**src/rtl/slurm32_cpu_pkg.sv**
```systemverilog
// Shared definitions for the SLURM32 writeback stage and its load queue.
package slurm32_cpu_pkg;

    localparam int DEF_REG_BITS  = 8;
    localparam int DEF_BITS      = 32;
    localparam int DEF_LDQ_DEPTH = 4;
    localparam int R0            = 0;

    typedef struct packed {
        logic [DEF_REG_BITS-1:0] regIdx;
        logic [DEF_BITS-1:0]     data;
        logic                    valid;
    } wb_entry_t;

endpackage

```
**src/rtl/slurm32_ldq.sv**
```systemverilog
// In-order FIFO of destination register indices for outstanding loads, with
// per-entry comparison against two operand selects.
module slurm32_ldq
    import slurm32_cpu_pkg::*;
#(
    parameter int REG_BITS = DEF_REG_BITS,
    parameter int DEPTH    = DEF_LDQ_DEPTH
) (
    input  logic                     CLK,
    input  logic                     RST,
    input  logic                     push,
    input  logic [REG_BITS-1:0]      pushReg,
    input  logic                     pop,
    input  logic [REG_BITS-1:0]      cmpA,
    input  logic [REG_BITS-1:0]      cmpB,
    output logic [REG_BITS-1:0]      headReg,
    output logic                     full,
    output logic                     empty,
    output logic [$clog2(DEPTH):0]   count,
    output logic                     matchA,
    output logic                     matchB
);

    localparam int PTR_BITS = $clog2(DEPTH);

    logic [REG_BITS-1:0] mem [DEPTH];
    logic [PTR_BITS-1:0] wrPtr;
    logic [PTR_BITS-1:0] rdPtr;
    logic [PTR_BITS-1:0] offset;
    logic                pushOk;
    logic                popOk;

    assign full    = (count == (PTR_BITS+1)'(DEPTH));
    assign empty   = (count == '0);
    assign headReg = mem[rdPtr];
    assign pushOk  = push && !full;
    assign popOk   = pop && !empty;

    always_ff @(posedge CLK) begin
        if (RST) begin
            wrPtr <= '0;
            rdPtr <= '0;
            count <= '0;
            // NOTE: entries are cleared too so a reset leaves no stale index that
            // could be mistaken for a live destination.
            for (int i = 0; i < DEPTH; i++) mem[i] <= '0;
        end else begin
            if (pushOk) begin
                mem[wrPtr] <= pushReg;
                wrPtr      <= wrPtr + 1'b1;
            end
            if (popOk) rdPtr <= rdPtr + 1'b1;
            case ({pushOk, popOk})
                2'b10:   count <= count + 1'b1;
                2'b01:   count <= count - 1'b1;
                default: ;
            endcase
        end
    end

    // An entry is live when its distance from the read pointer is below count.
    always_comb begin
        // NOTE: every output gets a default first so no path infers a latch.
        matchA = 1'b0;
        matchB = 1'b0;
        offset = '0;
        for (int i = 0; i < DEPTH; i++) begin
            offset = PTR_BITS'(i) - rdPtr;
            if ((PTR_BITS+1)'(offset) < count) begin
                if (mem[i] == cmpA) matchA = 1'b1;
                if (mem[i] == cmpB) matchB = 1'b1;
            end
        end
    end

endmodule

```
**src/rtl/slurm32_cpu_writeback.sv**
```systemverilog
// Writeback stage: merges ALU results and in-order load returns onto the
// register file write port and flags read-after-write hazards for decode.
module slurm32_cpu_writeback
    import slurm32_cpu_pkg::*;
#(
    parameter int REG_BITS  = DEF_REG_BITS,
    parameter int BITS      = DEF_BITS,
    parameter int LDQ_DEPTH = DEF_LDQ_DEPTH
) (
    input  logic                CLK,
    input  logic                RST,
    input  logic                alu_valid,
    input  logic [REG_BITS-1:0] alu_reg,
    input  logic [BITS-1:0]     alu_data,
    output logic                alu_ready,
    input  logic                ld_issue,
    input  logic [REG_BITS-1:0] ld_reg,
    output logic                ld_issue_ready,
    input  logic                ld_ret_valid,
    input  logic [BITS-1:0]     ld_ret_data,
    input  logic [REG_BITS-1:0] chk_a_sel,
    input  logic [REG_BITS-1:0] chk_b_sel,
    output logic                hazard_a,
    output logic                hazard_b,
    output logic                ld_pending,
    output logic                ld_err,
    output logic [REG_BITS-1:0] regIn_sel,
    output logic [BITS-1:0]     regIn_data
);

    localparam logic [REG_BITS-1:0] REG_ZERO = REG_BITS'(R0);

    logic                        skidValid;
    logic [REG_BITS-1:0]         skidReg;
    logic [BITS-1:0]             skidData;
    logic [REG_BITS-1:0]         headReg;
    logic                        ldqFull;
    logic                        ldqEmpty;
    logic [$clog2(LDQ_DEPTH):0]  ldqCount;
    logic                        ldqMatchA;
    logic                        ldqMatchB;
    logic                        aluAcc;
    logic                        ldPush;
    logic                        ldPop;
    logic [REG_BITS-1:0]         winSel;
    logic [BITS-1:0]             winData;
    logic                        skidLoad;
    logic                        skidClr;

    assign alu_ready      = !RST && !skidValid;
    assign ld_issue_ready = !RST && !ldqFull;
    assign ld_pending     = (ldqCount != '0);
    assign aluAcc         = alu_valid && alu_ready;
    assign ldPush         = ld_issue && ld_issue_ready;
    assign ldPop          = ld_ret_valid && !ldqEmpty;

    slurm32_ldq #(
        .REG_BITS (REG_BITS),
        .DEPTH    (LDQ_DEPTH)
    ) u_ldq (
        .CLK     (CLK),
        .RST     (RST),
        .push    (ldPush),
        .pushReg (ld_reg),
        .pop     (ldPop),
        .cmpA    (chk_a_sel),
        .cmpB    (chk_b_sel),
        .headReg (headReg),
        .full    (ldqFull),
        .empty   (ldqEmpty),
        .count   (ldqCount),
        .matchA  (ldqMatchA),
        .matchB  (ldqMatchB)
    );

    // Load returns cannot stall, so a colliding ALU result parks in the skid.
    always_comb begin
        winSel   = '0;
        winData  = '0;
        skidLoad = 1'b0;
        skidClr  = 1'b0;
        if (ldPop) begin
            winSel   = headReg;
            winData  = ld_ret_data;
            skidLoad = aluAcc;
        end else if (skidValid) begin
            winSel  = skidReg;
            winData = skidData;
            skidClr = 1'b1;
        end else if (aluAcc) begin
            winSel  = alu_reg;
            winData = alu_data;
        end
        if (winSel == REG_ZERO) winData = '0;
    end

    always_ff @(posedge CLK) begin
        if (RST) begin
            regIn_sel  <= '0;
            regIn_data <= '0;
            skidValid  <= 1'b0;
            skidReg    <= '0;
            skidData   <= '0;
            ld_err     <= 1'b0;
        end else begin
            // NOTE: non-blocking so every register samples pre-edge values.
            regIn_sel  <= winSel;
            regIn_data <= winData;
            if (skidLoad) begin
                skidValid <= 1'b1;
                skidReg   <= alu_reg;
                skidData  <= alu_data;
            end else if (skidClr) begin
                skidValid <= 1'b0;
            end
            if (ld_ret_valid && ldqEmpty) ld_err <= 1'b1;
        end
    end

    assign hazard_a = (chk_a_sel != REG_ZERO) &&
                      (ldqMatchA || (skidValid && skidReg == chk_a_sel) || regIn_sel == chk_a_sel);
    assign hazard_b = (chk_b_sel != REG_ZERO) &&
                      (ldqMatchB || (skidValid && skidReg == chk_b_sel) || regIn_sel == chk_b_sel);

endmodule

```
**config.mk**
```make
export PLATFORM = asap7
export DESIGN_NAME = slurm32_cpu_writeback
export DESIGN_NICKNAME = d
export VERILOG_FILES = /design/src/rtl/slurm32_cpu_pkg.sv /design/src/rtl/slurm32_ldq.sv /design/src/rtl/slurm32_cpu_writeback.sv
export SDC_FILE = /design/constraint.sdc
export NUM_CORES = 1
export LEC_CHECK = 0
export ABC_AREA = 1
export CORE_MARGIN = 2
export CORE_UTILIZATION = 55
export CORNER = TC
export DETAILED_ROUTE_END_ITERATION = 8
export DONT_BUFFER_PORTS = 1
export GPL_TIMING_DRIVEN = 0
export PLACE_DENSITY = 0.7
export SYNTH_ARGS = -nofsm -noshare
export SYNTH_HDL_FRONTEND = slang
export SYNTH_SLANG_ARGS = --single-unit
```
**constraint.sdc**
```tcl
# times in ps, capacitances in fF
create_clock -name CLK -period 340 [get_ports CLK]
set_input_delay 68 -clock CLK [delete_from_list [all_inputs] [get_ports CLK]]
set_output_delay 68 -clock CLK [all_outputs]
set_load 5 [all_outputs]
```
==> run_results.csv, run 1 <==
group,metric,value,unit
drt,drt-total-wl,2.76,mm
pwr,peakVddDrop,4.34,mV
global_route,grt_max_degree,17,
setup_path,path_max_fanout,4,
setup_path,cp-start-kind,"flop",
logic_synthesis,ys_seq_area_frac,0.318,
setup_path,cp-end-kind,"output port",
pwr,seqPwrFrac,0.325,
finish,antenna_cells,0,
clocking,tritoncts,"built",
logic_synthesis,syn_area,113,µm²
logic_synthesis,synthArstFlopShare,0,
drt,ant_nets,0,
finish,final_util,0.652,
logic_synthesis,yosysMostFrequentCell,"DFFHQNx1",
sta,max_freq,2670,MHz
floorplanning,die-area,335,µm²
clocking,insertion_delay,84,ps
drt,drtIter0Drc,151,
drt,drc,0,
setup_path,crit_path_cell_trace,"XOR2x2 -> AND4x1 -> AND3x1 -> NOR2x1 -> AOI21x1",
sta,finalSetupViolations,34,
logic_synthesis,avgSynthCellArea,0.125,µm²
setup_path,path_class,"flop to output port",
pwr,power,1.70,mW
sta,min_period_over_period,1.10,
pwr,combPwrFrac,0.353,
logic_synthesis,synth_top_area_share,0.318,
sta,finalHoldViolations,0,
clocking,cts.clk_slew.worst_paths,15,ps
status,status,"complete, but fails checks",
clocking,cts_buffers,17,
place,dpl_cell_area,116,µm²
global_route,grt_first_pass_wirelength,4.16,mm
pwr,leakage,119,nW
setup_path,cp_slowest_cell,"DFFHQNx1",
sta,final_max_slew_viol_count,0,
clocking,cts_sinks,123,
setup_path,cp.arrival,306,ps
drt,via_per_inst,7.12,
drt,wire_per_inst,2.46,µm
sta,rsz0062_at_grt,"true",
finish,area_growth,15.8,%
logic_synthesis,yosys.area.top_type,"DFFHQNx1",
finish,n_fill_cell,1030,
global_route,grt-ovfl-total,0,
status,violations,"negative setup slack",
worst_hold_path,worstHoldPathType,"input pin to flop",
finish,instances_no_fill,1121,
logic_synthesis,synth_seq_cells,123,
logic_synthesis,ys_warn_count,1,
global_route,gr-usage-all-layers,0.0968,
run,max_cap_viol_count,0,
pwr,p_clk_frac,0.322,
drt,route.m3.wl,1.31,mm
finish,seq_area,36.0,µm²
setup_path,critPathMaxStageDelay,74,ps
sta,fin_skew,4.92,ps
setup_path,crit_required,272,ps
logic_synthesis,synth_cell_types,34,
floorplanning,num_rows,52,
setup_path,critical_path.top_delay_family,"flip-flops",
setup_path,cp_num_buf_inv,0,
logic_synthesis,ys_top_cells_by_count,"DFFHQNx1 (123), INVx1 (122), NAND2x1 (87), NOR2x1 (79), AND2x2 (63)",
floorplanning,core,200,µm²
place,post-dp-hpwl,2.05,mm
pwr,powerDensity,13100,mW/mm²
drt,m4_length,299,µm
pwr,power_switching,0.558,mW
pwr,internal-power,1.15,mW
sta,tightest_slew,71.3,ps
pwr,netSwitchingFraction,0.328,
clocking,root_buffer,"BUFx4",
sta,finalWorstSetupSlack,-33.8,ps
sta,min_period,374,ps
floorplanning,io_pins,147,
place,place_inst,1003,
clocking,htree_levels,4,
logic_synthesis,synth_top_flop_cell,"DFFHQNx1",
drt,m2_length,995,µm
sta,slew_headroom,0.777,
drt,num_vias,7984,
logic_synthesis,synth_cells,899,
clocking,cts_buffer_depth,2,
logic_synthesis,syn-num-nets,1000,
finish,drive_above_1_share,0.435,
global_route,grt_pass1_vias,7757,
logic_synthesis,synth.area.top_cells,"DFFHQNx1 (32%), XOR2x2 (7.7%), NAND2x1 (6.8%), NOR2x1 (6.1%), XNOR2x2 (5.4%)",
finish,multi_input_area,66.4,µm²
drt,first_pass_iters,4,
place,gp_congestion,0.582,
finish,fin_nets,1105,
place,portBuffers,0,
floorplanning,fp.dieH,18.3,µm
floorplanning,die_w,18.3,µm
floorplanning,initial_utilization,0.563,
finish,post-route-cell-area,130,µm²
-- power by group through the flow --
| stage | Sequential [mW] | Combinational, mW | Clock [mW] |
|---|---|---|---|
| floorplan | 0.560 | 0.469 | 0 |
| global placement | 0.568 | 0.510 | 0 |
| detailed placement | 0.568 | 0.516 | 0 |
| CTS | 0.553 | 0.546 | 0.551 |
| global route | 0.556 | 0.626 | 0.566 |
| finish | 0.553 | 0.601 | 0.549 |
-- registers in the layout, summed over array words and instances, names as in the netlist, named ones only --
register     cells
u_ldq.rdPtr      2
u_ldq.mem       32
u_ldq.count      3
skidValid        1
skidData        32
u_ldq.wrPtr      2
skidReg          8
ld_err           1
regIn_data      32
regIn_sel        8
-- layout by cell type (no fill, tap or decap), types with 11 or more instances in the layout --
master,synthesis,layout
BUFx3,3,28
XNOR2x2,38,38
BUFx10,0,20
AO32x1,32,32
DFFHQNx1,123,112
DFFHQNx2,0,11
OA211x2,41,41
OAI22x1,16,16
AO21x1,17,16
NOR2x2,9,16
OR4x1,11,11
AND2x2,63,63
NOR2x1,79,72
OAI21x1,36,36
INVx1,122,116
AND4x1,11,11
XOR2x2,54,54
NAND2x1,87,84
AOI21x1,47,47
BUFx2,55,108
-- final cells by class --
cell class	instances	area share
multi-input combinational	587	0.509
sequential	123	0.276
timing repair buffer	86	0.0566
clock buffer	28	0.0451
inverter	125	0.0439
buffer	64	0.0432
tap	104	0.0233
clock inverter	4	0.00268
-- through the flow --
step           hold slack, ps  setup WS (ps)  setup TNS [ps]
6_report                 5.37          -33.8            -426
4_1_cts                  1.63          -34.9            -154
5_1_grt                0.0380          -46.0            -842
2_1_floorplan            60.2           35.5               0
3_5_place_dp             65.2           8.32               0
3_3_place_gp             65.3           7.74               0
-- cells by family after synthesis --
logic type      Yosys count  synth area share
simple gates            293             0.244
flops                   123             0.318
buf+inv                 189            0.0972
compound gates          202             0.210
xor+xnor                 92             0.131
-- tightest hold or removal path: cells and delay by family --
| family | cells | cell delay, ps |
|---|---|---|
| AOI/OAI and AO/OA | 1 | 8 |
| and+or+nand+nor | 2 | 27 |
-- repair_timing --
action	in CTS	in global routing
pin swaps	9	14
gates resized for setup	21	34
hold endpoints to repair	64	5
setup buffers	15	14
setup endpoints to repair	3	50
cloned	0	4
hold buffers	48	5
-- final timing paths --
| check | from | to | slack (ps) | depth (start not counted) |
|---|---|---|---|---|
| worst max-delay path | u_ldq.mem[3][4] | hazard_a | -34 | 5 |
| worst min-delay path | ld_ret_data[16] | regIn_data[16] | 5 | 3 |
| worst max register to register | u_ldq.count[1] | regIn_data[4] | -23 | 15 |
| worst min register to register | u_ldq.mem[0][2] | u_ldq.mem[0][2] | 66 | 1 |
-- metal layers --
layer / vias up / share of wire / track usage
M1: 3119 / - / -
M2: 4227 / 0.36 / 0.197
M3: 531 / 0.47 / 0.195
M4: 107 / 0.11 / 0.0440
M5: 0 / 0.056 / 0.0368
M6: 0 / 0 / 0
M7: - / 0 / 0
No activity file was read; power rests on OpenSTA's default activity.
==> run 2, diff against run 1 <==
--- a/config.mk
+++ b/config.mk
@@ -13,6 +13,7 @@
 export DONT_BUFFER_PORTS = 1
 export GPL_TIMING_DRIVEN = 0
 export PLACE_DENSITY = 0.7
+export SKIP_CTS_REPAIR_TIMING = 1
 export SYNTH_ARGS = -nofsm -noshare
 export SYNTH_HDL_FRONTEND = slang
 export SYNTH_SLANG_ARGS = --single-unit
==> run_results.csv, run 2 (synthesis results as in run 1) <==
group,metric,value,unit
global_route,grt_max_degree,17,
floorplanning,num_rows,52,
place,portBuffers,0,
floorplanning,die-area,335,µm²
global_route,grt_pass1_vias,7354,
drt,first_pass_iters,4,
status,status,"complete, but fails checks",
place,gp_congestion,0.582,
sta,slew_headroom,0.774,
finish,final_util,0.648,
finish,instances_no_fill,1111,
sta,max_freq,2640,MHz
setup_path,cp.arrival,311,ps
finish,post-route-cell-area,130,µm²
drt,drc,0,
global_route,gr-usage-all-layers,0.0929,
setup_path,crit_required,272,ps
sta,finalWorstSetupSlack,-38.6,ps
floorplanning,core,200,µm²
pwr,peakVddDrop,4.37,mV
floorplanning,initial_utilization,0.563,
sta,fin_skew,5.00,ps
floorplanning,die_w,18.3,µm
clocking,htree_levels,4,
clocking,cts_sinks,123,
place,post-dp-hpwl,2.05,mm
clocking,cts_buffer_depth,2,
sta,tns,-105,ps
sta,min_period_over_period,1.11,
finish,fin_nets,1095,
pwr,powerDensity,13100,mW/mm²
finish,final_common_cell,"DFFHQNx1",
place,dp_slack,8.32,ps
setup_path,r2r_start,"u_ldq.count[1]",
setup_path,crit_path_end,"hazard_a",
drt,wire_per_inst,2.46,µm
setup_path,path_max_fanout,4,
place,dpl_cell_area,116,µm²
finish,area_growth,15.1,%
place,place_inst,1003,
clocking,tritoncts,"built",
clocking,cts.clk_slew.worst_paths,15,ps
sta,whs,5.42,ps
finish,drive_above_1_share,0.425,
drt,num_vias,7951,
sta,rsz0062_at_grt,"true",
drt,drtIter0Drc,134,
drt,via_per_inst,7.16,
setup_path,r2r_cells,14,
floorplanning,fp.dieH,18.3,µm
status,violations,"negative setup slack",
run,max_cap_viol_count,0,
global_route,grt-ovfl-total,0,
clocking,insertion_delay,85,ps
global_route,grt_first_pass_wirelength,3.97,mm
setup_path,reg2reg_slack,-7,ps
clocking,root_buffer,"BUFx4",
drt,drt-total-wl,2.74,mm
setup_path,startpoint,"u_ldq.rdPtr[0]",
setup_path,path_class,"flop to output port",
sta,finalSetupViolations,7,
floorplanning,io_pins,147,
setup_path,r2r-end,"regIn_data[4]",
setup_path,cp-start-kind,"flop",
clocking,cts_buffers,17,
sta,min_period,379,ps
finish,antenna_cells,0,
sta,finalHoldViolations,0,
finish,top_regs,"regIn_data x32, skidData x32, u_ldq.mem x32",
pwr,leakage,117,nW
worst_hold_path,worstHoldPathType,"input pin to flop",
finish,layout_common_cells,"DFFHQNx1 (119), INVx1 (116), BUFx2 (108)",
sta,tightest_slew,72.3,ps
drt,ant_nets,0,
setup_path,cp-end-kind,"output port",
sta,final_max_slew_viol_count,0,
pwr,power,1.70,mW
==> run 2: changes by cell type in the layout (fill, tap and decap cells not counted), sizes merged <==
cell / delta
BUF: -10
==> run 2: worst min-delay path by stage <==
stage	startpoint	to	slack (ps)	cells past startpoint
global route	ld_ret_data[17]	regIn_data[17]	0.04	3
detailed placement	u_ldq.mem[0][4]	u_ldq.mem[0][4]	65	1
finish	ld_reg[2]	u_ldq.mem[3][2]	5	2
floorplan	u_ldq.mem[2][0]	u_ldq.mem[2][0]	60	1
CTS	ld_reg[4]	u_ldq.mem[1][4]	-14	2
global placement	u_ldq.mem[0][4]	u_ldq.mem[0][4]	65	1
==> run 2: per-layer routing <==
layer / vias to the layer above / wire, µm / global-route usage
M7: - / 0 / 0
M6: 0 / 0 / 0
M5: 0 / 156 / 0.0433
M4: 111 / 304 / 0.0498
M3: 543 / 1300 / 0.178
M2: 4198 / 972 / 0.186
M1: 3099 / - / -
==> run 2: cell type report <==
type	count	area, µm²
Timing Repair Buffer	76	6.69
Multi-Input combinational cell	587	66.6
Inverter	125	5.70
Clock inverter	4	0.350
Tap cell	104	3.03
Clock buffer	28	5.88
Fill cell	1037	70.5
Sequential cell	123	35.9
Buffer	64	5.53
==> run 2: report_power, final <==
group / switching [mW] / internal, mW
Sequential: 0.0421 / 0.513
Clock: 0.186 / 0.364
Combinational: 0.332 / 0.267
==> run 2: critical path, stage by stage, from the launching register on <==
cell	delay, ps
DFFHQNx1	64
INVx2	21
NAND2x1	14
AO21x1	25
NAND2x1	23
AND3x1	32
NOR2x1	15
AOI21x1	31
==> run 3, diff against run 2 <==
--- a/config.mk
+++ b/config.mk
@@ -6,13 +6,13 @@
 export NUM_CORES = 1
 export LEC_CHECK = 0
 export ABC_AREA = 1
+export BUFFER_PORTS_ARGS = -buffer_cell BUFx4_ASAP7_75t_R
 export CORE_MARGIN = 2
 export CORE_UTILIZATION = 55
 export CORNER = TC
 export DETAILED_ROUTE_END_ITERATION = 8
-export DONT_BUFFER_PORTS = 1
 export GPL_TIMING_DRIVEN = 0
-export PLACE_DENSITY = 0.7
+export PLACE_DENSITY = 0.76
 export SKIP_CTS_REPAIR_TIMING = 1
 export SYNTH_ARGS = -nofsm -noshare
 export SYNTH_HDL_FRONTEND = slang
==> run_results.csv, run 3 (synthesis results as in run 1) <==
group,metric,value,unit
status,status,"complete, but fails checks",
status,violations,"negative setup slack",
clocking,root_buffer,"BUFx4",
drt,ant_nets,0,
setup_path,crit_required,272,ps
place,dp_slack,-0.117,ps
worst_hold_path,min_path_cells,3,
global_route,grt-ovfl-total,0,
finish,fin_nets,1168,
setup_path,r2r_start,"u_ldq.count[1]",
place,portBuffers,129,
setup_path,cp.arrival,322,ps
global_route,grt_max_degree,17,
setup_path,cp-end-kind,"output port",
pwr,internal-power,1.20,mW
clocking,cts_buffers,17,
global_route,grt_first_pass_wirelength,4.05,mm
finish,layout_common_cells,"BUFx4 (127), DFFHQNx1 (123), INVx1 (119)",
pwr,power_switching,0.559,mW
setup_path,path_max_fanout,5,
sta,slew_headroom,0.770,
finish,drive_above_1_share,0.457,
setup_path,path_class,"flop to output port",
sta,max_freq,2560,MHz
sta,finalHoldViolations,0,
drt,wire_per_inst,2.26,µm
sta,tightest_slew,73.5,ps
pwr,seqPwrFrac,0.314,
floorplanning,fp.dieH,18.3,µm
global_route,top_usage_layer,"M2",
floorplanning,io_pins,147,
floorplanning,die-area,335,µm²
finish,final_common_cell,"BUFx4",
worst_hold_path,worstHoldPathType,"input pin to flop",
pwr,peakVddDrop,4.64,mV
finish,final_util,0.691,
global_route,m2_usage,0.200,
finish,n_fill_cell,1077,
setup_path,reg2reg_slack,-14,ps
finish,area_growth,22.8,%
drt,drt-total-wl,2.67,mm
floorplanning,die_w,18.3,µm
clocking,insertion_delay,85,ps
sta,finalSetupViolations,23,
pwr,leakage,131,nW
sta,rsz0062_at_grt,"true",
setup_path,r2r-end,"regIn_data[3]",
drt,drtIter0Drc,181,
finish,top_regs,"regIn_data x32, skidData x32, u_ldq.mem x32",
sta,fin_skew,6.42,ps
floorplanning,num_rows,52,
global_route,grt.m3_usage,0.174,
drt,num_vias,8052,
sta,finalWorstSetupSlack,-50.4,ps
worst_hold_path,min_to,"u_ldq.mem[1][2]",
global_route,grt_pass1_vias,7553,
sta,final_max_slew_viol_count,0,
drt,drc,0,
pwr,power,1.76,mW
clocking,cts_sinks,123,
global_route,use_m4,0.0575,
sta,min_period_over_period,1.15,
setup_path,r2r_cells,14,
clocking,htree_levels,4,
place,post-dp-hpwl,2.08,mm
floorplanning,initial_utilization,0.563,
drt,via_per_inst,6.80,
global_route,gr-usage-all-layers,0.0945,
pwr,netSwitchingFraction,0.317,
worst_hold_path,hold_start,"ld_reg[2]",
drt,first_pass_iters,4,
sta,min_period,390,ps
pwr,combPwrFrac,0.359,
clocking,tritoncts,"built",
finish,antenna_cells,0,
floorplanning,core,200,µm²
run,max_cap_viol_count,0,
pwr,p_clk_frac,0.327,
place,gp_congestion,0.592,
pwr,powerDensity,12700,mW/mm²
setup_path,cp-start-kind,"flop",
clocking,cts.clk_slew.worst_paths,14,ps
clocking,cts_buffer_depth,2,
sta,tns,-303,ps
==> run 3: cell count changes in the layout (fill, tap and decap cells not counted), moves of 2 or more <==
cell      previous run  this run
BUFx4f               3         1
DFFHQNx1           119       123
INVx2                7         4
BUFx2              108        57
BUFx6f               5        10
DFFHQNx2             4         0
INVx3                2         4
BUFx3               21        19
BUFx12f              6         1
INVx5                3         1
INVx1              116       119
BUFx4                1       127
==> run 3: power by group through the flow <==
stage	Clock [mW]	Sequential, mW	Combinational, mW
floorplan	0	0.560	0.469
global placement	0	0.567	0.579
detailed placement	0	0.567	0.582
CTS	0.578	0.554	0.584
global route	0.595	0.556	0.660
finish	0.576	0.554	0.632
==> run 3: layout make-up <==
class                           instances  area [µm²]  area share
Buffer                                 64        5.45      0.0394
Clock buffer                           28        6.28      0.0454
Timing Repair Buffer                  149        15.1       0.110
Tap cell                              104        3.03      0.0219
Clock inverter                          4       0.292     0.00211
Multi-Input combinational cell        587        66.6       0.481
Inverter                              125        5.69      0.0411
Sequential cell                       123        35.9       0.259
==> run 3: worst max-delay path by stage <==
| stage | startpoint | endpoint | slack (ps) | cells past startpoint |
|---|---|---|---|---|
| after floorplan | u_ldq.count[0] | regIn_data[11] | 35 | 11 |
| after global placement | skidValid | hazard_a | -0.1 | 9 |
| after detailed placement | skidValid | hazard_a | -0.1 | 9 |
| after CTS | skidValid | hazard_a | -90 | 9 |
| after global routing | u_ldq.count[0] | hazard_a | -64 | 8 |
| final | u_ldq.count[0] | hazard_a | -50 | 8 |
==> run 3: metrics by stage <==
stage | cells | hold slack (ps) | cell area, µm²
after floorplan | 899 | 60.2 | 113
after global placement | 1132 | 63.8 | 129
after detailed placement | 1132 | 64.6 | 129
after CTS | 1164 | 13.6 | 135
after global routing | 1184 | 11.0 | 138
final | 1184 | 15.1 | 138
==> run 3: layer usage <==
layer  up-vias  routed length (µm)
M1        3245                   -
M2        4255                 997
M3         453                1220
M4          99                 331
M5           0                 123
M6           0                   0
M7           -                   0
==> run 3: worst max-delay path: stages (launching register included) <==
cell and delay [ps]:
DFFHQNx1 69, INVx2 23, NAND2x1 14, AO21x1 25, NAND2x1 23, AND3x1 32
NOR2x1 14, AOI21x1 15, BUFx6f 21
